`config.mk`:
```
export PLATFORM = asap7
export DESIGN_NAME = pipelined_csel_adder
export DESIGN_NICKNAME = d
export VERILOG_FILES = /design/src/rtl/pipelined_csel_adder.sv
export SDC_FILE = /design/constraint.sdc
export NUM_CORES = 1
export LEC_CHECK = 0
export BUFFER_PORTS_ARGS = -buffer_cell BUFx2_ASAP7_75t_R
export CAP_MARGIN = 10
export CORE_MARGIN = 2
export CORE_UTILIZATION = 55
export CORNER = TC
export CTS_BUF_LIST = BUFx16f_ASAP7_75t_R
export CTS_CLUSTER_SIZE = 25
export DETAILED_ROUTE_END_ITERATION = 8
export PLACE_DENSITY = 0.83
export SYNTH_ARGS = -nofsm -noshare
export SYNTH_HDL_FRONTEND = slang
export SYNTH_SLANG_ARGS = --single-unit
```
`constraint.sdc`:
```
# times in ps, capacitances in fF
create_clock -name clk -period 320 [get_ports clk]
set_input_delay 48 -clock clk [delete_from_list [all_inputs] [get_ports clk]]
set_output_delay 48 -clock clk [all_outputs]
set_load 5 [all_outputs]
```
`src/rtl/pipelined_csel_adder.sv`:
```
`default_nettype none
// ============================================================================
//  Module      : pipelined_csel_adder
//  Description : Two-stage carry-select adder with valid/ready handshakes.
//                Optional subtract mode enabled by macro CSEL_SUB_EN.
//  Revision    : 1.0  initial release
// ============================================================================
module pipelined_csel_adder #(
    parameter int WIDTH = 16,
    parameter int BLK   = 4
) (
    input  logic             clk,
    input  logic             rst_n,
    input  logic             in_valid,
    output logic             in_ready,
    input  logic [WIDTH-1:0] a,
    input  logic [WIDTH-1:0] b,
    input  logic             c_in,
`ifdef CSEL_SUB_EN
    input  logic             sub,
`endif
    output logic             out_valid,
    input  logic             out_ready,
    output logic [WIDTH-1:0] sum,
    output logic             c_out,
    output logic             ovf
);

    localparam int NBLK = WIDTH / BLK;

    generate
        if ((WIDTH % BLK) != 0) begin : g_bad_cfg
            $error("pipelined_csel_adder: WIDTH must be an integer multiple of BLK");
        end
    endgenerate

    logic [WIDTH-1:0] w_b_eff;
    logic             w_cin_eff;

`ifdef CSEL_SUB_EN
    // Subtraction as a + ~b + 1; c_in is ignored while sub is high.
    assign w_b_eff   = sub ? ~b : b;
    assign w_cin_eff = sub | c_in;
`else
    assign w_b_eff   = b;
    assign w_cin_eff = c_in;
`endif

    logic [WIDTH-1:0] w_sum0, w_sum1;
    logic [NBLK-1:0]  w_cy0, w_cy1;

    for (genvar i = 0; i < NBLK; i++) begin : g_blk
        logic [BLK:0] w_p0, w_p1;
        assign w_p0 = {1'b0, a[i*BLK +: BLK]} + {1'b0, w_b_eff[i*BLK +: BLK]};
        assign w_p1 = w_p0 + {{BLK{1'b0}}, 1'b1};
        assign w_sum0[i*BLK +: BLK] = w_p0[BLK-1:0];
        assign w_sum1[i*BLK +: BLK] = w_p1[BLK-1:0];
        assign w_cy0[i] = w_p0[BLK];
        assign w_cy1[i] = w_p1[BLK];
    end

    logic             s1_valid_q, s1_valid_d;
    logic [WIDTH-1:0] s1_sum0_q, s1_sum0_d, s1_sum1_q, s1_sum1_d;
    logic [NBLK-1:0]  s1_cy0_q, s1_cy0_d, s1_cy1_q, s1_cy1_d;
    logic             s1_cin_q, s1_cin_d;
    logic             s1_axb_q, s1_axb_d;
    logic             out_valid_q, out_valid_d;
    logic [WIDTH-1:0] sum_q, sum_d;
    logic             c_out_q, c_out_d;
    logic             ovf_q, ovf_d;

    logic             w_s2_load;
    logic [WIDTH-1:0] w_res;
    logic             w_carry;

    assign w_s2_load = !out_valid_q || out_ready;
    assign in_ready  = !s1_valid_q || w_s2_load;

    always_comb begin
        s1_valid_d = s1_valid_q;
        s1_sum0_d  = s1_sum0_q;
        s1_sum1_d  = s1_sum1_q;
        s1_cy0_d   = s1_cy0_q;
        s1_cy1_d   = s1_cy1_q;
        s1_cin_d   = s1_cin_q;
        s1_axb_d   = s1_axb_q;
        if (in_ready) begin
            s1_valid_d = in_valid;
        end
        if (in_valid && in_ready) begin
            s1_sum0_d = w_sum0;
            s1_sum1_d = w_sum1;
            s1_cy0_d  = w_cy0;
            s1_cy1_d  = w_cy1;
            s1_cin_d  = w_cin_eff;
            // Operand MSB parity lets stage 2 recover the carry into the MSB.
            s1_axb_d  = a[WIDTH-1] ^ w_b_eff[WIDTH-1];
        end
    end

    always_comb begin
        w_carry = s1_cin_q;
        w_res   = '0;
        for (int i = 0; i < NBLK; i++) begin
            if (w_carry) begin
                w_res[i*BLK +: BLK] = s1_sum1_q[i*BLK +: BLK];
                w_carry             = s1_cy1_q[i];
            end else begin
                w_res[i*BLK +: BLK] = s1_sum0_q[i*BLK +: BLK];
                w_carry             = s1_cy0_q[i];
            end
        end
    end

    always_comb begin
        out_valid_d = out_valid_q;
        sum_d       = sum_q;
        c_out_d     = c_out_q;
        ovf_d       = ovf_q;
        if (w_s2_load) begin
            out_valid_d = s1_valid_q;
            if (s1_valid_q) begin
                sum_d   = w_res;
                c_out_d = w_carry;
                ovf_d   = w_carry ^ (w_res[WIDTH-1] ^ s1_axb_q);
            end
        end
    end

    always_ff @(posedge clk or negedge rst_n) begin
        if (!rst_n) begin
            s1_valid_q  <= 1'b0;
            s1_sum0_q   <= '0;
            s1_sum1_q   <= '0;
            s1_cy0_q    <= '0;
            s1_cy1_q    <= '0;
            s1_cin_q    <= 1'b0;
            s1_axb_q    <= 1'b0;
            out_valid_q <= 1'b0;
            sum_q       <= '0;
            c_out_q     <= 1'b0;
            ovf_q       <= 1'b0;
        end else begin
            s1_valid_q  <= s1_valid_d;
            s1_sum0_q   <= s1_sum0_d;
            s1_sum1_q   <= s1_sum1_d;
            s1_cy0_q    <= s1_cy0_d;
            s1_cy1_q    <= s1_cy1_d;
            s1_cin_q    <= s1_cin_d;
            s1_axb_q    <= s1_axb_d;
            out_valid_q <= out_valid_d;
            sum_q       <= sum_d;
            c_out_q     <= c_out_d;
            ovf_q       <= ovf_d;
        end
    end

    assign out_valid = out_valid_q;
    assign sum       = sum_q;
    assign c_out     = c_out_q;
    assign ovf       = ovf_q;

endmodule
`default_nettype wire

```
==> results.tsv, run 1 <==
stage	metric	value	unit
pwr	total_power	0.000931	W
cells_and_area	fillers	476	
placement	dp_cells	529	
timing	worst_pin_slew	150	ps
setup_path	reg2reg_from	out_valid	
floorplanning	pin_count	57	
global_routing	grt-ovfl-total	0	
pwr	pwr_density_cell	14700	nW/um2
setup_path	cp-endpoint	in_ready	
yosys	ys_seq_elements	62	
setup_path	critPathMaxFanout	10	
cells_and_area	diodes	0	
timing	hold_viol	0	
timing	fin_worst_skew	3.04	ps
route	ant_nets	0	
yosys	synth_cell_types	33	
timing	fin_crit_sh	92.5	%
pwr	pwr-share-comb	34.7	%
timing	finalSetupViolCount	0	
yosys	syn_avg_cell_area	0.149	um2
route	drc	0	
timing	rsz0062_at_grt	false	
global_routing	grt_max_degree	35	
route	wirelength	866	um
clocking	cts_root_buf	BUFx16f	
floorplanning	dieArea	188	um2
outcome	status	finished, final reports clean	
route	num_vias	3260	
setup_path	cp-startpoint	out_valid	
yosys	yosysSeqAreaShare	45.4	%
clocking	cts_tree	done	
timing	min_period	296	ps
clocking	clk_latency	46	ps
pwr	leakage	41.2	nW
setup_path	r2r_slack	41	ps
setup_path	crit_arrival	248	ps
pwr	switching_power	0.000303	W
pwr	internal_power	0.000628	W
route	first_pass_iters	4	
cells_and_area	final_nets	515	
clocking	clk_path_buf_depth	2	
pwr	ir_drop	6.06	mV
clocking	hold_buffers	0	
clocking	cts_buffers	9	
placement	gp_congestion	0.533	
yosys	syn_inst	348	
clocking	cts_setup_buffers	0	
setup_path	cp-start-kind	flop	
cells_and_area	finalNonFillerCells	543	
global_routing	grt_pass1_wl	1.47	mm
clocking	ctsHtreeMaxLevel	3	
placement	placed_cell_area	60.2	um2
global_routing	grtUsageTotal	5.82	%
cells_and_area	drive_above_1_share	36.4	%
setup_path	worstPathRequired	272	ps
floorplanning	rows	35	
setup_path	max_stage_delay	72	ps
clocking	clk_pin_slew	9	ps
floorplanning	dieHeight	13.7	um
cells_and_area	stdcell_area	63.4	um2
timing	finalSetupTns	0	ps
clocking	clock_sinks	62	
placement	dpl_worst_slack	20.8	ps
pwr	p_sw_share	32.6	%
floorplanning	core-area	90.8	um2
timing	setup_ws	24.1	ps
yosys	yosys_warnings	1	
cells_and_area	area_delta_synth_final	22.5	%
yosys	syn-cell-area	51.7	um2
cells_and_area	final_cell_mix	DFFASRHQNx1, TIEHIx1, BUFx2, INVx1, AO21x1	
clocking	cts_resized	0	
timing	fmax	3380	MHz
route	vias_per_cell	6.00	
hold_path	hold-path-cell-count	2	
hold_path	min_path_type	in -> reg	
setup_path	worstRegToRegCells	5	
route	first_iter_violations	97	
route	avgRoutedWirePerCell	1.59	um
pwr	pwr-share-seq	33.8	%
timing	final-max-slew-violation-count	0	
setup_path	crit_type	reg -> out	
setup_path	end_kind	output port	
job	max_cap_viol_count	0	
floorplanning	die_w	13.7	um
setup_path	r2r-end	s1_sum0_q[14]	
placement	io_buffers	56	
placement	dp_hpwl	678	um
setup_path	slowest_stage	DFFASRHQNx1	
global_routing	grt_pass1_vias	3244	
setup_path	crit_chain	OR3x1 > BUFx3 > BUFx2	
pwr	p_clk_share	31.5	%
timing	slew_headroom	53.2	%
floorplanning	initial_core_util	57.0	%
==> cell type report <==
cell class	instances	area [um2]	share of cell area [%]
Clock buffer	9	2.89	4.56
Inverter	50	2.19	3.45
Timing Repair Buffer	64	4.90	7.73
Tap cell	70	2.04	3.22
Clock inverter	5	0.262	0.414
Tie cell	62	2.71	4.28
Multi-Input combinational cell	221	24.9	39.3
Sequential cell	62	23.5	37.1
==> stage by stage <==
stage,hold WS (ps),utilization (%)
after floorplan,26.8,-
after global placement,57.3,66.3
after detailed placement,58.7,66.3
after CTS,16.6,69.8
after global routing,16.2,69.8
final,17.1,69.8
==> worst min path at each step <==
stage | startpoint | slack, ps | to
finish | out_ready | 17 | out_valid
global route | out_ready | 16 | out_valid
CTS | out_ready | 17 | out_valid
detailed placement | s1_sum1_q[0] | 59 | s1_sum1_q[0]
global placement | s1_sum1_q[0] | 57 | s1_sum1_q[0]
floorplan | rst_n | 27 | c_out
==> sequential cells by signal, summed over array words and instances, names as in the netlist <==
register and cells:
s1_sum1_q 16, s1_axb_q 1, s1_valid_q 1, s1_cy1_q 4
ovf 1, s1_sum0_q 16, out_valid 1, s1_cy0_q 4
c_out 1, sum 16, s1_cin_q 1
==> critical path, delay by kind of cell (launching register included) <==
kind          cells  cell delay, ps
flops             1              72
simple gates      1              57
buf+inv           2              71
==> cell usage after synthesis (all sizes together) <==
master     count  area share, %
OA31           1           0.42
OA211         13            2.9
AOI22          1           0.28
MAJ            8            2.0
OR3            3           0.62
OR2            4           0.68
TIEHI          1          0.085
AND3          14            2.4
AO211          1           0.45
NOR2          14            2.4
XNOR2          8            2.5
AND4           1           0.20
OAI21          5            1.1
OA21          13            2.6
OAI22          1           0.28
AO21          41            7.0
AOI211         4            1.4
NAND2         24            4.2
INV           50            4.2
AND2          21            3.7
DFFASRHQN     62             45
XOR2          21            6.5
AOI21         14            3.2
FA             8            3.2
AO22           1           0.28
BUF           14            2.2
==> per-layer routing <==
metal	routed length, um	vias up	global-route usage [%]
M5	44	0	2.76
M1	-	1291	-
M2	299	1761	12.0
M6	0	0	0
M4	90	41	2.12
M3	432	167	11.6
M7	0	-	0
==> cell families after synthesis <==
logic type | count (synthesis) | share of synthesized area (%)
flops | 62 | 45.4
simple gates | 81 | 14.1
xor+xnor | 29 | 8.99
other cells | 1 | 0.0846
fa+ha+maj | 16 | 5.19
buf+inv | 64 | 6.40
compound gates | 95 | 19.8
==> power groups by stage <==
stage          clock (W)  combinational [W]  sequential, W
5_1_grt         0.000302           0.000341       0.000318
2_1_floorplan          0           0.000265       0.000314
4_1_cts         0.000294           0.000327       0.000315
3_5_place_dp           0           0.000325       0.000318
6_report        0.000293           0.000324       0.000315
3_3_place_gp           0           0.000322       0.000317
(Power assumes the default switching activity.)
==> inputs of run 2 (changes only) <==
--- a/config.mk
+++ b/config.mk
@@ -5,7 +5,6 @@
 export SDC_FILE = /design/constraint.sdc
 export NUM_CORES = 1
 export LEC_CHECK = 0
-export BUFFER_PORTS_ARGS = -buffer_cell BUFx2_ASAP7_75t_R
 export CAP_MARGIN = 10
 export CORE_MARGIN = 2
 export CORE_UTILIZATION = 55
@@ -13,7 +12,8 @@
 export CTS_BUF_LIST = BUFx16f_ASAP7_75t_R
 export CTS_CLUSTER_SIZE = 25
 export DETAILED_ROUTE_END_ITERATION = 8
-export PLACE_DENSITY = 0.83
+export DONT_BUFFER_PORTS = 1
+export PLACE_DENSITY = 0.78
 export SYNTH_ARGS = -nofsm -noshare
 export SYNTH_HDL_FRONTEND = slang
 export SYNTH_SLANG_ARGS = --single-unit
==> run 2 against run 1 <==
Global-route usage increased by 0.068 points. Worst hold slack got worse by 11 ps. Critical path depth increased by 2. Cell count decreased by 9.8%. Clock power increased by 2%. Cell area decreased by 6.1%. Die area unchanged. Highest routed layer unchanged. Fmax increased by 5.7%.
==> results.tsv, run 2 (synthesis gave the netlist of run 1 again) <==
stage	metric	value	unit	change
floorplanning	die_w	13.7	um	unchanged
floorplanning	dieArea	188	um2	unchanged
route	wirelength	873	um	+0.81%
clocking	clk_path_buf_depth	2		unchanged
timing	worst_pin_slew	96.0	ps	-53.8 ps
pwr	pwr-share-comb	31.9	%	-2.8 points
timing	fmax	3570	MHz	+5.7%
cells_and_area	finalNonFillerCells	490		-9.8%
setup_path	crit_chain	OR3x1 > AND2x2 > BUFx6f > AND2x2 > AO21x1		
global_routing	grt_max_degree	63		+80%
global_routing	grt-ovfl-total	0		unchanged
cells_and_area	fillers	480		+0.84%
setup_path	critical-path-top-delay-family	simple AND/OR/NAND/NOR gates		
route	drc	0		unchanged
clocking	cts_tree	done		
setup_path	cp-startpoint	out_valid		
cells_and_area	drive_above_1_share	28.3	%	-8.0 points
job	max_cap_viol_count	0		unchanged
clocking	cts_setup_buffers	0		unchanged
global_routing	grt_pass1_wl	1.45	mm	-1.3%
setup_path	cp-endpoint	s1_sum1_q[9]		
clocking	clock_sinks	62		unchanged
clocking	clk_pin_slew	9	ps	about the same
clocking	clk_latency	46	ps	about the same
route	first_pass_iters	3		-1
pwr	switching_power	0.000297	W	-2.1%
setup_path	critPathMaxFanout	20		+10
cells_and_area	area_delta_synth_final	15.1	%	
pwr	p_clk_share	33.3	%	+1.8 points
timing	min_period	280	ps	-16.0 ps
clocking	hold_buffers	2		+2
setup_path	cp-start-kind	flop		
hold_path	min_path_type	in -> reg		
setup_path	critical_path.most_common_cell	AND2x2		
route	num_vias	3123		-4.2%
placement	dp_hpwl	672	um	-0.89%
floorplanning	core-area	90.8	um2	unchanged
clocking	cts_root_buf	BUFx16f		
placement	dp_cells	472		-11%
pwr	pwr-share-seq	34.8	%	+1.0 points
pwr	internal_power	0.000605	W	-3.7%
timing	finalSetupTns	0	ps	unchanged
pwr	pwr_density_cell	15200	nW/um2	+3.1%
floorplanning	initial_core_util	57.0	%	unchanged
timing	slew_headroom	70.0	%	+17 points
setup_path	r2r_slack	40	ps	about the same
cells_and_area	diodes	0		unchanged
timing	finalSetupViolCount	0		unchanged
setup_path	reg2reg_from	out_valid		
setup_path	crit_type	reg -> reg		
pwr	ir_drop	5.30	mV	-12%
setup_path	worstSetupPathDepth	5		+2
placement	gp_congestion	0.554		+3.9%
floorplanning	pin_count	57		unchanged
placement	io_buffers	0		-100%
timing	hold_viol	0		unchanged
setup_path	r2r-end	s1_sum1_q[9]		
global_routing	grtUsageTotal	5.89	%	+0.068 points
timing	fin_crit_sh	87.5	%	-5.0 points
setup_path	crit_buf_inv	1		-1
route	first_iter_violations	108		+11%
floorplanning	rows	35		unchanged
setup_path	end_kind	flop		
global_routing	grt_pass1_vias	2967		-8.5%
timing	rsz0062_at_grt	false		
route	avgRoutedWirePerCell	1.78	um	+12%
timing	final-max-slew-violation-count	0		unchanged
outcome	status	finished, final reports clean		
pwr	p_sw_share	33.0	%	+0.36 points
setup_path	max_stage_delay	73	ps	about the same
cells_and_area	final_cell_mix	DFFASRHQNx1, TIEHIx1, INVx1, AO21x1, NAND2x1		
timing	fin_worst_skew	2.90	ps	-0.133 ps
cells_and_area	final_nets	460		-11%
clocking	ctsHtreeMaxLevel	3		unchanged
route	vias_per_cell	6.37		+6.2%
floorplanning	dieHeight	13.7	um	unchanged
setup_path	worstPathRequired	359	ps	+87 ps
route	ant_nets	0		unchanged
setup_path	slowest_stage	DFFASRHQNx1		
clocking	cts_buffers	9		unchanged
pwr	leakage	37.5	nW	-8.9%
setup_path	crit_arrival	319	ps	+71 ps
setup_path	worstRegToRegCells	5		unchanged
[run 2: stage by stage]
step	setup WS [ps]	power (W)	hold WS [ps]	util [%]	instance area [um2]
after global placement	41.9	0.000598	28.4	61.6	56.0
after CTS	42.7	0.000906	4.34	65.5	59.5
after floorplan	45.8	0.000579	26.8	-	54.4
after global routing	33.0	0.000931	4.84	65.5	59.5
after detailed placement	40.4	0.000602	28.3	61.6	56.0
final	40.1	0.000902	5.63	65.5	59.5
[run 2: final cells by class]
type | count | area [um2] | area share, %
clock buffers | 9 | 2.89 | 4.85
clock inverters | 7 | 0.394 | 0.661
tie cells | 62 | 2.71 | 4.56
flip-flops and latches | 62 | 23.5 | 39.5
well taps | 70 | 2.04 | 3.43
inverters | 50 | 2.19 | 3.67
repair buffers | 9 | 0.919 | 1.54
multi-input cells | 221 | 24.9 | 41.8
[run 2: power by group through the flow]
stage,sequential (W),combinational [W],clock [W]
floorplan,0.000314,0.000265,0
global placement,0.000317,0.000281,0
detailed placement,0.000317,0.000284,0
CTS,0.000315,0.000291,0.000301
global route,0.000318,0.000304,0.000309
finish,0.000314,0.000288,0.000300
[run 2: worst register-to-register path, stage delays in order, from the launching register on]
cell and delay (ps):
DFFASRHQNx1 73, OR3x1 52, AND2x2 58, BUFx6f 40, AND2x2 28, AO21x1 22
[run 2: worst min-delay path by stage]
| stage | cells after the start | start | to | slack [ps] |
|---|---|---|---|---|
| global route | 2 | in_valid | s1_valid_q | 5 |
| global placement | 0 | rst_n | sum[5] | 28 |
| floorplan | 0 | rst_n | c_out | 27 |
| finish | 2 | in_valid | s1_valid_q | 6 |
| detailed placement | 0 | rst_n | sum[5] | 28 |
| CTS | 2 | in_valid | s1_valid_q | 4 |
[run 2: metal layers]
metal	share of wire [%]	vias to the layer above	routed length (um)	GRT usage [%]
M1	-	1182	-	-
M2	34	1733	300	12.4
M3	48	165	415	10.9
M4	11	43	97	2.66
M5	6.8	0	59	3.08
M6	0	0	0	0
M7	0	-	0	0
==> inputs of run 3 (changes only) <==
--- a/config.mk
+++ b/config.mk
@@ -7,13 +7,13 @@
 export LEC_CHECK = 0
 export CAP_MARGIN = 10
 export CORE_MARGIN = 2
-export CORE_UTILIZATION = 55
+export CORE_UTILIZATION = 60
 export CORNER = TC
 export CTS_BUF_LIST = BUFx16f_ASAP7_75t_R
 export CTS_CLUSTER_SIZE = 25
 export DETAILED_ROUTE_END_ITERATION = 8
 export DONT_BUFFER_PORTS = 1
-export PLACE_DENSITY = 0.78
+export PLACE_DENSITY = 0.83
 export SYNTH_ARGS = -nofsm -noshare
 export SYNTH_HDL_FRONTEND = slang
 export SYNTH_SLANG_ARGS = --single-unit
==> run 3 against run 2 <==
Power grew 1.8%. Global-route usage grew 0.34 points. Clock skew is 0.62 ps higher. Register-to-register slack got worse by 9 ps.
==> results.tsv, run 3 (synthesis gave the netlist of run 1 again) <==
stage	metric	value	unit	change
outcome	status	finished, final reports clean		
route	drc	0		unchanged
setup_path	crit_type	reg -> reg		
job	max_cap_viol_count	0		unchanged
hold_path	min_from	in_valid		
floorplanning	dieHeight	13.3	um	-3.0%
setup_path	cp-startpoint	out_valid		
route	ant_nets	0		unchanged
setup_path	r2r-end	s1_sum0_q[2]		
setup_path	critical_path.most_common_cell	AND2x2		
clocking	ctsHtreeMaxLevel	3		unchanged
setup_path	worstRegToRegCells	5		unchanged
floorplanning	rows	33		-5.7%
timing	min_period	289	ps	+9.16 ps
route	wirelength	876	um	+0.34%
setup_path	worstSetupPathDepth	5		unchanged
setup_path	cp-start-kind	flop		
timing	hold_viol	0		unchanged
global_routing	grt_max_degree	63		unchanged
global_routing	grtUsageTotal	6.23	%	+0.34 points
setup_path	worstPathRequired	358	ps	about the same
route	first_iter_violations	50		-54%
setup_path	end_kind	flop		
timing	worst_pin_slew	101	ps	+5.40 ps
setup_path	critPathMaxFanout	17		-15%
setup_path	crit_arrival	327	ps	+9 ps
floorplanning	pin_count	57		unchanged
setup_path	max_stage_delay	72	ps	about the same
timing	setup_ws	31.0	ps	-9.16 ps
cells_and_area	final_cell_mix	DFFASRHQNx1, TIEHIx1, INVx1, AO21x1, NAND2x1		
clocking	cts_tree	done		
pwr	leakage	37.7	nW	+0.67%
route	num_vias	3145		+0.70%
cells_and_area	area_delta_synth_final	15.1	%	about the same
route	vias_per_cell	6.47		+1.5%
setup_path	crit_buf_inv	1		unchanged
setup_path	critical-path-top-delay-family	simple AND/OR/NAND/NOR gates		
placement	gp_congestion	0.561		+1.3%
placement	io_buffers	0		unchanged
pwr	ir_drop	4.85	mV	-8.6%
floorplanning	initial_core_util	63.2	%	+6.3 points
clocking	clock_sinks	62		unchanged
timing	hold_ws	5.50	ps	-0.124 ps
placement	placed_cell_area	55.8	um2	-0.31%
cells_and_area	diodes	0		unchanged
global_routing	grt-ovfl-total	0		unchanged
clocking	clk_latency	47	ps	about the same
clocking	hold_buffers	2		unchanged
clocking	clk_path_buf_depth	2		unchanged
setup_path	r2r_slack	31	ps	-9 ps
cells_and_area	stdcell_area	59.5	um2	about the same
clocking	cts_buffers	9		unchanged
route	avgRoutedWirePerCell	1.80	um	+1.2%
hold_path	hold-path-cell-count	2		unchanged
cells_and_area	drive_above_1_share	28.8	%	+0.48 points
placement	dp_hpwl	685	um	+1.9%
clocking	cts_root_buf	BUFx16f		
timing	rsz0062_at_grt	false		
timing	finalSetupTns	0	ps	unchanged
cells_and_area	finalNonFillerCells	486		-0.82%
timing	final-max-slew-violation-count	0		unchanged
route	first_pass_iters	3		unchanged
hold_path	holdPathEnd	s1_valid_q		
cells_and_area	final_nets	460		unchanged
clocking	clk_pin_slew	10	ps	about the same
floorplanning	dieArea	176	um2	-5.9%
setup_path	crit_chain	OR3x1 > AND2x2 > BUFx3 > AND2x2 > AO21x1		
timing	slew_headroom	68.3	%	-1.7 points
timing	fin_crit_sh	90.3	%	+2.9 points
setup_path	slowest_stage	DFFASRHQNx1		
hold_path	min_path_type	in -> reg		
floorplanning	die_w	13.3	um	-3.0%
global_routing	grt_pass1_vias	2999		+1.1%
global_routing	grt_pass1_wl	1.44	mm	-0.76%
timing	fin_worst_skew	3.53	ps	+0.621 ps
floorplanning	core-area	81.8	um2	-10%
pwr	pwr_density_cell	15400	nW/um2	+1.8%
placement	dp_cells	468		-0.85%
setup_path	reg2reg_from	out_valid		
placement	dpl_worst_slack	30.4	ps	-9.93 ps
timing	finalSetupViolCount	0		unchanged
clocking	cts_setup_buffers	0		unchanged
timing	fmax	3460	MHz	-3.2%
[run 3: layout make-up]
cell class	count	area [um2]
fill	385	22.2
timing repair buffer	9	0.860
sequential	62	23.5
tap	66	1.92
clock inverter	7	0.598
multi-input combinational	221	24.9
clock buffer	9	2.89
tie	62	2.71
inverter	50	2.19
[run 3: worst max path at each step]
| stage | end | slack, ps |
|---|---|---|
| floorplan | s1_sum1_q[3] | 46 |
| global placement | s1_sum1_q[7] | 36 |
| detailed placement | s1_sum1_q[7] | 30 |
| CTS | s1_sum0_q[2] | 30 |
| global route | s1_sum0_q[3] | 20 |
| finish | s1_sum0_q[2] | 31 |
[run 3: layer usage]
layer | wire [um] | part of all wire, % | track usage (%) | up-vias
M5 | 53 | 6.1 | 2.99 | 0
M7 | 0 | 0 | 0 | -
M2 | 284 | 32 | 12.7 | 1710
M6 | 0 | 0 | 0 | 0
M1 | - | - | - | 1182
M3 | 428 | 49 | 12.5 | 211
M4 | 110 | 13 | 2.30 | 42
[run 3: power by group]
group | total (W) | internal [W] | switching, W
combinational | 0.000288 | 0.000124 | 0.000164
clock | 0.000315 | 0.000203 | 0.000113
sequential | 0.000315 | 0.000282 | 0.0000322
total | 0.000918 | 0.000609 | 0.000309
[run 3: worst reg2reg max path, stage delays in order, from the launching register on]
cell	delay [ps]
DFFASRHQNx1	72
OR3x1	57
AND2x2	53
BUFx3	47
AND2x2	32
AO21x1	21
[run 3: per-stage QoR]
step	total power [W]	utilization [%]
after CTS	0.000923	72.8
after global placement	0.000598	68.2
final	0.000918	72.8
after detailed placement	0.000602	68.2
after floorplan	0.000579	-
after global routing	0.000946	72.8
